### config.mk
export PLATFORM = ihp-sg13g2
export DESIGN_NAME = alu_datapath
export DESIGN_NICKNAME = d
export VERILOG_FILES = /design/src/rtl/alu_pkg.sv /design/src/rtl/alu_core.sv /design/src/rtl/alu_datapath.sv
export SDC_FILE = /design/constraint.sdc
export NUM_CORES = 1
export LEC_CHECK = 0
export BUFFER_PORTS_ARGS = -buffer_cell sg13g2_buf_2
export CAP_MARGIN = 10
export CORE_ASPECT_RATIO = 1.4
export CORE_MARGIN = 25
export CORE_UTILIZATION = 60
export CTS_CLUSTER_DIAMETER = 40
export DETAILED_ROUTE_END_ITERATION = 12
export PLACE_DENSITY = 0.87
export SYNTH_ARGS = -nofsm -noshare
export SYNTH_HDL_FRONTEND = slang
export SYNTH_HIERARCHICAL = 1
export SYNTH_SLANG_ARGS = --single-unit
### constraint.sdc
create_clock -name clk -period 4.7 [get_ports clk]
set_input_delay 0.705 -clock clk [delete_from_list [all_inputs] [get_ports clk]]
set_output_delay 0.705 -clock clk [all_outputs]
set_load 0.01 [all_outputs]
### src/rtl/alu_pkg.sv
// Shared constants for the ALU datapath and its sequencing controller.
// Used by alu_core and alu_datapath (optional flags build: ALU_FLAGS_EN).
package alu_pkg;
    localparam logic OP_ADD = 1'b0;
    localparam logic OP_SUB = 1'b1;

    // Control-vector bit positions, shared with the controller
    localparam int LD1  = 4;
    localparam int LD2  = 3;
    localparam int SEL1 = 2;
    localparam int OP   = 1;
    localparam int EN   = 0;

    localparam int FLAG_N = 3;
    localparam int FLAG_V = 2;
    localparam int FLAG_C = 1;
    localparam int FLAG_Z = 0;

    localparam logic [0:0] ST_EMPTY = 1'b0;
    localparam logic [0:0] ST_FULL  = 1'b1;
endpackage

### src/rtl/alu_core.sv
// Combinational add/subtract unit with {N,V,C,Z} status.
// Flag logic is only built when ALU_FLAGS_EN is defined; otherwise flags_o is 0.
module alu_core
    import alu_pkg::*;
#(
    parameter int WIDTH = 8
) (
    input  logic [WIDTH-1:0] a_i,
    input  logic [WIDTH-1:0] b_i,
    input  logic             op_i,
    output logic [WIDTH-1:0] result_o,
    output logic [3:0]       flags_o
);

`ifdef ALU_FLAGS_EN
    logic [WIDTH-1:0] b_eff;
    logic [WIDTH:0]   sum_ext;

    // Subtract is A + ~B + 1, so C=1 means no borrow
    always_comb begin
        b_eff    = (op_i == OP_SUB) ? ~b_i : b_i;
        sum_ext  = {1'b0, a_i} + {1'b0, b_eff} + {{WIDTH{1'b0}}, (op_i == OP_SUB)};
        result_o = sum_ext[WIDTH-1:0];
        flags_o  = 4'b0000;
        flags_o[FLAG_N] = result_o[WIDTH-1];
        flags_o[FLAG_V] = (a_i[WIDTH-1] == b_eff[WIDTH-1]) && (result_o[WIDTH-1] != a_i[WIDTH-1]);
        flags_o[FLAG_C] = sum_ext[WIDTH];
        flags_o[FLAG_Z] = (result_o == '0);
    end
`else
    assign result_o = (op_i == OP_SUB) ? (a_i - b_i) : (a_i + b_i);
    assign flags_o  = 4'b0000;
`endif

endmodule

### src/rtl/alu_datapath.sv
// Operand registers, A-mux and one-deep valid/ready output register around alu_core.
// Define ALU_FLAGS_EN to build the registered {N,V,C,Z} flags; otherwise flags is 0.
module alu_datapath
    import alu_pkg::*;
#(
    parameter int WIDTH = 8,
    parameter int CNT_W = 8
) (
    input  logic             clk,
    input  logic             rst_n,
    input  logic [WIDTH-1:0] data_in,
    input  logic             ld_1,
    input  logic             ld_2,
    input  logic             sel_1,
    input  logic             op,
    input  logic             en,
    output logic [WIDTH-1:0] res_data,
    output logic             res_valid,
    input  logic             res_ready,
    output logic [3:0]       flags,
    output logic             ovf_err,
    output logic [CNT_W-1:0] op_count
);

    // Handshake: a transfer happens on a rising edge where res_valid & res_ready;
    // res_data/flags are held while res_valid & !res_ready. res_valid is state_q.
    logic [WIDTH-1:0] a_q, a_d, b_q, b_d, res_q, res_d;
    logic [WIDTH-1:0] alu_res, a_mux;
    logic [3:0]       alu_flags;
    logic [0:0]       state_q, state_d;
    logic             ovf_q, ovf_d;
    logic [CNT_W-1:0] cnt_q, cnt_d;
    logic             load_res, xfer;

    alu_core #(.WIDTH(WIDTH)) u_core (
        .a_i      (a_q),
        .b_i      (b_q),
        .op_i     (op),
        .result_o (alu_res),
        .flags_o  (alu_flags)
    );

    assign a_mux = sel_1 ? data_in : alu_res;

    always_comb begin
        xfer     = (state_q == ST_FULL) && res_ready;
        load_res = en && ((state_q == ST_EMPTY) || res_ready);
        a_d      = ld_1 ? a_mux : a_q;
        b_d      = ld_2 ? data_in : b_q;
        res_d    = load_res ? alu_res : res_q;
        state_d  = state_q;
        if (load_res) begin
            state_d = ST_FULL;
        end else if (xfer) begin
            state_d = ST_EMPTY;
        end
        // A result arriving while the register is full and stalled is lost
        ovf_d = ovf_q | (en && (state_q == ST_FULL) && !res_ready);
        cnt_d = xfer ? cnt_q + CNT_W'(1) : cnt_q;
    end

    always_ff @(posedge clk) begin
        if (!rst_n) begin
            a_q     <= '0;
            b_q     <= '0;
            res_q   <= '0;
            state_q <= ST_EMPTY;
            ovf_q   <= 1'b0;
            cnt_q   <= '0;
        end else begin
            a_q     <= a_d;
            b_q     <= b_d;
            res_q   <= res_d;
            state_q <= state_d;
            ovf_q   <= ovf_d;
            cnt_q   <= cnt_d;
        end
    end

`ifdef ALU_FLAGS_EN
    logic [3:0] flags_q, flags_d;

    assign flags_d = load_res ? alu_flags : flags_q;

    always_ff @(posedge clk) begin
        if (!rst_n) begin
            flags_q <= 4'b0000;
        end else begin
            flags_q <= flags_d;
        end
    end

    assign flags = flags_q;
`else
    assign flags = alu_flags;
`endif

    assign res_data  = res_q;
    assign res_valid = (state_q == ST_FULL);
    assign ovf_err   = ovf_q;
    assign op_count  = cnt_q;

endmodule

==> run metrics, run 1 <==
CTS max path bufs=2; # rows=26; Buf/Inv on CP=3; 1st-iter DRT viols=228; Clock Sinks=34; period utilization=51.4%; share of layout cells above drive strength 1=13.3%; DR vias=2,189; wire length on Metal2=4.86 mm; drt pass-1 iters=4; total congestion overflow=0; worst hold path type=reg -> reg; CP top delay family=compound AO/OA/AOI/OAI gates; filler instances=345; post-synthesis register bit count=34; Mean Syn Cell Area=14.8 um2; P per Cell Area=146 nW/um2; largest net degree at the start of global routing=9; Hold Vio Cnt, Final=0; Layout Skew=0.00449 ns; Post-CTS Hold Buffers=0; clock latency on the worst-skew pair=0.21 ns; Placer Congestion=0.485; CTS H-tree lvls=3; WP data arrival=2.51 ns; Net Sw Frac=22.6%; WL/cell=21.5 um; share of the synthesized area in the top cell type=38.4%; Metal4 wire length=362 um; final setup TNS=0 ns; top-count cell post-synth=dfrbpq_1; peak supply drop=1.16 mV; CTS Buf Count=9; vias in the first global route=2,077; core area=6980 um2; ys flop type=dfrbpq_1; Post-CTS Setup Inserts=0; count of unique library cells instantiated by Yosys=37; first-pass GRT wire length=13.1 mm; Worst-path clk slew=0.04 ns; hold_sp=ovf_err; largest stage delay on the critical path=0.26 ns; gr usage total=6.44%; Int Power=0.561 mW; initial antenna violation count=0; CTS tree=built; register share of total power=59.3%; R2R Path Start=b_q[0]; Crit. End Element=register; crit path max fanout=7; Worst-Margin Slew=0.308 ns; Tmin final=2.42 ns; PortBufs=33; status=finished clean; Remaining DRCs=0; endpoints failing setup=0; area grow syn2layout=14.1%; leakage=148 nW; Worst setup startpoint=op; tap cells=0; drt via density=5.82; Yosys top cell by area=dfrbpq_1; Antenna Violating Nets Remaining=0; max-slew violations=0; max-fanout violation count=0; Slowest-stage cell, CP=o21ai_1; Cells after Synth=293; CP cell instances=buf_2, buf_1, inv_1, a21oi_2, nor4_1, a221oi_1, o21ai_1, mux2_1, nor4_2, xnor2_1, mux2_1, a21oi_1, nor2_1; clock power share=19.7%; Required @ worst endpoint=4.79 ns; NumNets Final=388; post-cts sizing count=0; n_diodes=0; RSZ-0062 raised after global routing=no; multi-input combinational cell area=2340 um2; Mapped Area=4340 um2; Yosys Warn Count=4; final wirelength=8.08 mm; initial core utilization=62.1%; Boundary Pins=38; total power=0.725 mW; top post-synthesis cells by count=dfrbpq_1, a21oi_1, nor2_1; Startpoint Class=input pin; total of max-cap violations=0; fmax=414 MHz; slew margin rel.=87.7%; Die X=122 um; sw power=0.164 mW; CTS Root Cell=buf_4; Die H=151 um; FF+latch area=1670 um2; post-DP HPWL=6.57 mm; combinational share of power=20.9%; largest cells by area after synthesis=dfrbpq_1, a21oi_1, mux2_1; sequential share of the synthesized area=38.4%; wire length on Metal3=2.85 mm; die area=18,400 um2; CP most frequent cell=mux2_1; WS Path Type=in -> reg
cell families (layout without fill, tap and decap cells):
group	count (synthesis)	count (layout)	share of synthesized area [%]
compound gates	57	57	12.6
xor+xnor	21	21	7.03
buf+inv	32	79	7.36
mux	14	14	5.86
other cells	2	38	0.335
flops	34	34	38.4
simple gates	133	133	28.4
final cells by class:
type / count / area share, %
clock buffer: 9 / 2.64
clock inverter: 6 / 0.660
inverter: 13 / 1.54
multi-input combinational: 225 / 47.3
sequential: 34 / 33.7
tie: 38 / 5.57
timing repair buffer: 51 / 8.69
metal layers:
| metal | share of wire [%] | GRT usage [%] |
|---|---|---|
| Metal2 | 60 | 19.4 |
| Metal5 | 0 | 0 |
| Metal4 | 4.5 | 0.156 |
| Metal3 | 35 | 7.62 |
flip-flops by register name, indices dropped and copies added (netlist names):
register / flops
a_q: 8
b_q: 8
op_count: 8
ovf_err: 1
res_data: 8
res_valid: 1
stage by stage:
step / util, % / cell area (um2) / worst slack (ns) / std cells / hold WS [ns]
finish: 70.9 / 4950 / 2.28 / 376 / 0.299
global route: 70.9 / 4950 / 2.13 / 376 / 0.319
CTS: 70.9 / 4950 / 2.31 / 376 / 0.300
detailed placement: 68.6 / 4790 / 2.09 / 361 / 0.282
global placement: 68.6 / 4790 / 2.16 / 361 / 0.285
floorplan: - / 4600 / 2.48 / 329 / 0.280
power groups by stage:
stage	logic, mW	clock network [mW]	registers, mW
floorplan	0.115	0	0.434
global placement	0.145	0	0.434
detailed placement	0.150	0	0.434
CTS	0.151	0.146	0.430
global route	0.169	0.160	0.432
finish	0.152	0.143	0.430
worst min-delay path, cell delays in order (launching register included):
cell      delay (ns)
dfrbpq_1        0.19
a21oi_1         0.05
nor2_1          0.04
placed cells by master (no fill, tap or decap), types with 7 or more instances in the layout:
cell,n
a21oi_1,33
buf_1,18
buf_2,33
buf_4,9
dfrbpq_1,34
inv_1,18
mux2_1,14
nand2_1,16
nand2b_1,10
nand3_1,19
nor2_1,32
nor2b_1,16
nor3_1,9
o21ai_1,17
tiehi,34
xnor2_1,14
xor2_1,7
worst paths after layout:
check | to | slack (ns) | depth (start not counted)
worst min register to register | ovf_err | 0.30 | 2
worst min-delay path | ovf_err | 0.30 | 2
worst max register to register | a_q[5] | 2.63 | 11
worst max-delay path | a_q[5] | 2.28 | 13
(Power assumes the default switching activity.)
==> run 2: changes to the inputs <==
--- a/config.mk
+++ b/config.mk
@@ -9,10 +9,10 @@
 export CAP_MARGIN = 10
 export CORE_ASPECT_RATIO = 1.4
 export CORE_MARGIN = 25
-export CORE_UTILIZATION = 60
+export CORE_UTILIZATION = 58
 export CTS_CLUSTER_DIAMETER = 40
 export DETAILED_ROUTE_END_ITERATION = 12
-export PLACE_DENSITY = 0.87
+export PLACE_DENSITY = 0.85
 export SYNTH_ARGS = -nofsm -noshare
 export SYNTH_HDL_FRONTEND = slang
 export SYNTH_HIERARCHICAL = 1
==> constraint.sdc (replaced) <==
create_clock -name clk -period 2.3 [get_ports clk]
set_input_delay 0.345 -clock clk [delete_from_list [all_inputs] [get_ports clk]]
set_output_delay 0.345 -clock clk [all_outputs]
set_load 0.01 [all_outputs]
==> run metrics, run 2 (same netlist as run 1, synthesis figures left out) <==
Tmin final=2.09 ns; core area=7120 um2; Antenna Violating Nets Remaining=0; Hold Vio Cnt, Final=0; Layout Skew=0.00370 ns; endpoints failing setup=0; total of max-cap violations=0; most frequent cells in the layout=dfrbpq_1, tiehi, a21oi_1, buf_2, nor2_1; leakage=153 nW; 1st-iter DRT viols=170; CTS H-tree lvls=3; PortBufs=33; Final Util=69.7%; post-DP HPWL=6.68 mm; Post-CTS Hold Buffers=0; FF+latch area=1670 um2; area grow syn2layout=14.4%; Metal4 wire length=194 um; Die X=123 um; WS Path Type=reg -> reg; share of layout cells above drive strength 1=13.2%; largest net degree at the start of global routing=9; Startpoint Class=register; R2R cell count=12; multi-input combinational cell area=2340 um2; Boundary Pins=38; wire length on Metal3=2.92 mm; filler instances=372; Clock Sinks=34; Die H=152 um; peak supply drop=3.37 mV; WHS Endpoint=ovf_err; final setup TNS=0 ns; crit path max fanout=8; status=finished clean; Final WS setup=0.207 ns; vias in the first global route=2,110; R2R Path Start=b_q[0]; CTS tree=built; initial core utilization=60.9%; period utilization=91.0%; Min Hold Slack=0.293 ns; total congestion overflow=0; WP data arrival=2.19 ns; drt pass-1 iters=4; tap cells=0; R2R Setup Slk=0.21 ns; post-place setup slack=0.117 ns; P per Cell Area=299 nW/um2; Worst-path clk slew=0.04 ns; drt via density=5.85; CTS Buf Count=9; die area=18,800 um2; n_diodes=0; NumNets Final=390; post-cts sizing count=0; RSZ-0062 raised after global routing=no; Placer Congestion=0.479; # rows=26; Crit. End Element=register; worst hold path type=reg -> reg; DR vias=2,210; hold_sp=ovf_err; slew margin rel.=87.8%; Remaining DRCs=0; first-pass GRT wire length=13.5 mm; WL/cell=21.7 um; Worst-Margin Slew=0.307 ns; final wirelength=8.21 mm; fmax=478 MHz; reg2reg end=a_q[5]; initial antenna violation count=0; hold-critical path depth=2; gr usage total=6.14%; max-fanout violation count=0; CTS max path bufs=2; max-slew violations=0; wire length on Metal2=5.09 mm; clock latency on the worst-skew pair=0.22 ns; Required @ worst endpoint=2.40 ns; Post-CTS Setup Inserts=0; CTS Root Cell=buf_4
## run 2: cell types whose count changed in the layout (fill, tap and decap cells not counted)
cell / delta
buf_1: +2
## run 2: stage by stage
stage          cell area [um2]  total power [mW]  cells
3_3_place_gp              4800              1.18    363
4_1_cts                   4960              1.49    378
3_5_place_dp              4800              1.19    363
5_1_grt                   4960              1.56    378
6_report                  4960              1.49    378
2_1_floorplan             4600              1.12    329
## run 2: worst max-delay path by stage
stage / from / endpoint / cells after the start
CTS: b_q[0] / a_q[5] / 12
global route: b_q[0] / a_q[7] / 12
global placement: op / a_q[5] / 13
floorplan: op / a_q[5] / 12
detailed placement: op / a_q[5] / 13
finish: b_q[0] / a_q[5] / 12
## run 2: layout make-up
type | count | area share (%)
multi-input combinational | 225 | 47.1
sequential | 34 | 33.6
timing repair buffer | 53 | 8.95
tie | 38 | 5.56
clock buffer | 9 | 2.63
inverter | 13 | 1.54
clock inverter | 6 | 0.658
## run 2: report_power, final
part / total, mW / internal (mW) / switching [mW]
Sequential: 0.880 / 0.855 / 0.0255
Combinational: 0.310 / 0.141 / 0.169
Clock: 0.295 / 0.151 / 0.144
## run 2: layer usage
layer   share of wire [%]  vias up  global-route usage (%)
Metal5               0.18        -                       0
Metal4                2.4        3                   0.121
Metal3                 36       45                    7.39
Metal2                 62     1010                    18.4
Metal1                  -     1152                       -
## run 2: critical path, stage by stage, from the launching register on
cell and delay [ns]:
dfrbpq_1 0.22, buf_1 0.20, or2_1 0.13, a21oi_2 0.06
nor4_1 0.18, a221oi_1 0.17, o21ai_1 0.26, mux2_1 0.23
nor4_2 0.15, xnor2_1 0.13, mux2_1 0.12, a21oi_1 0.06
nor2_1 0.05
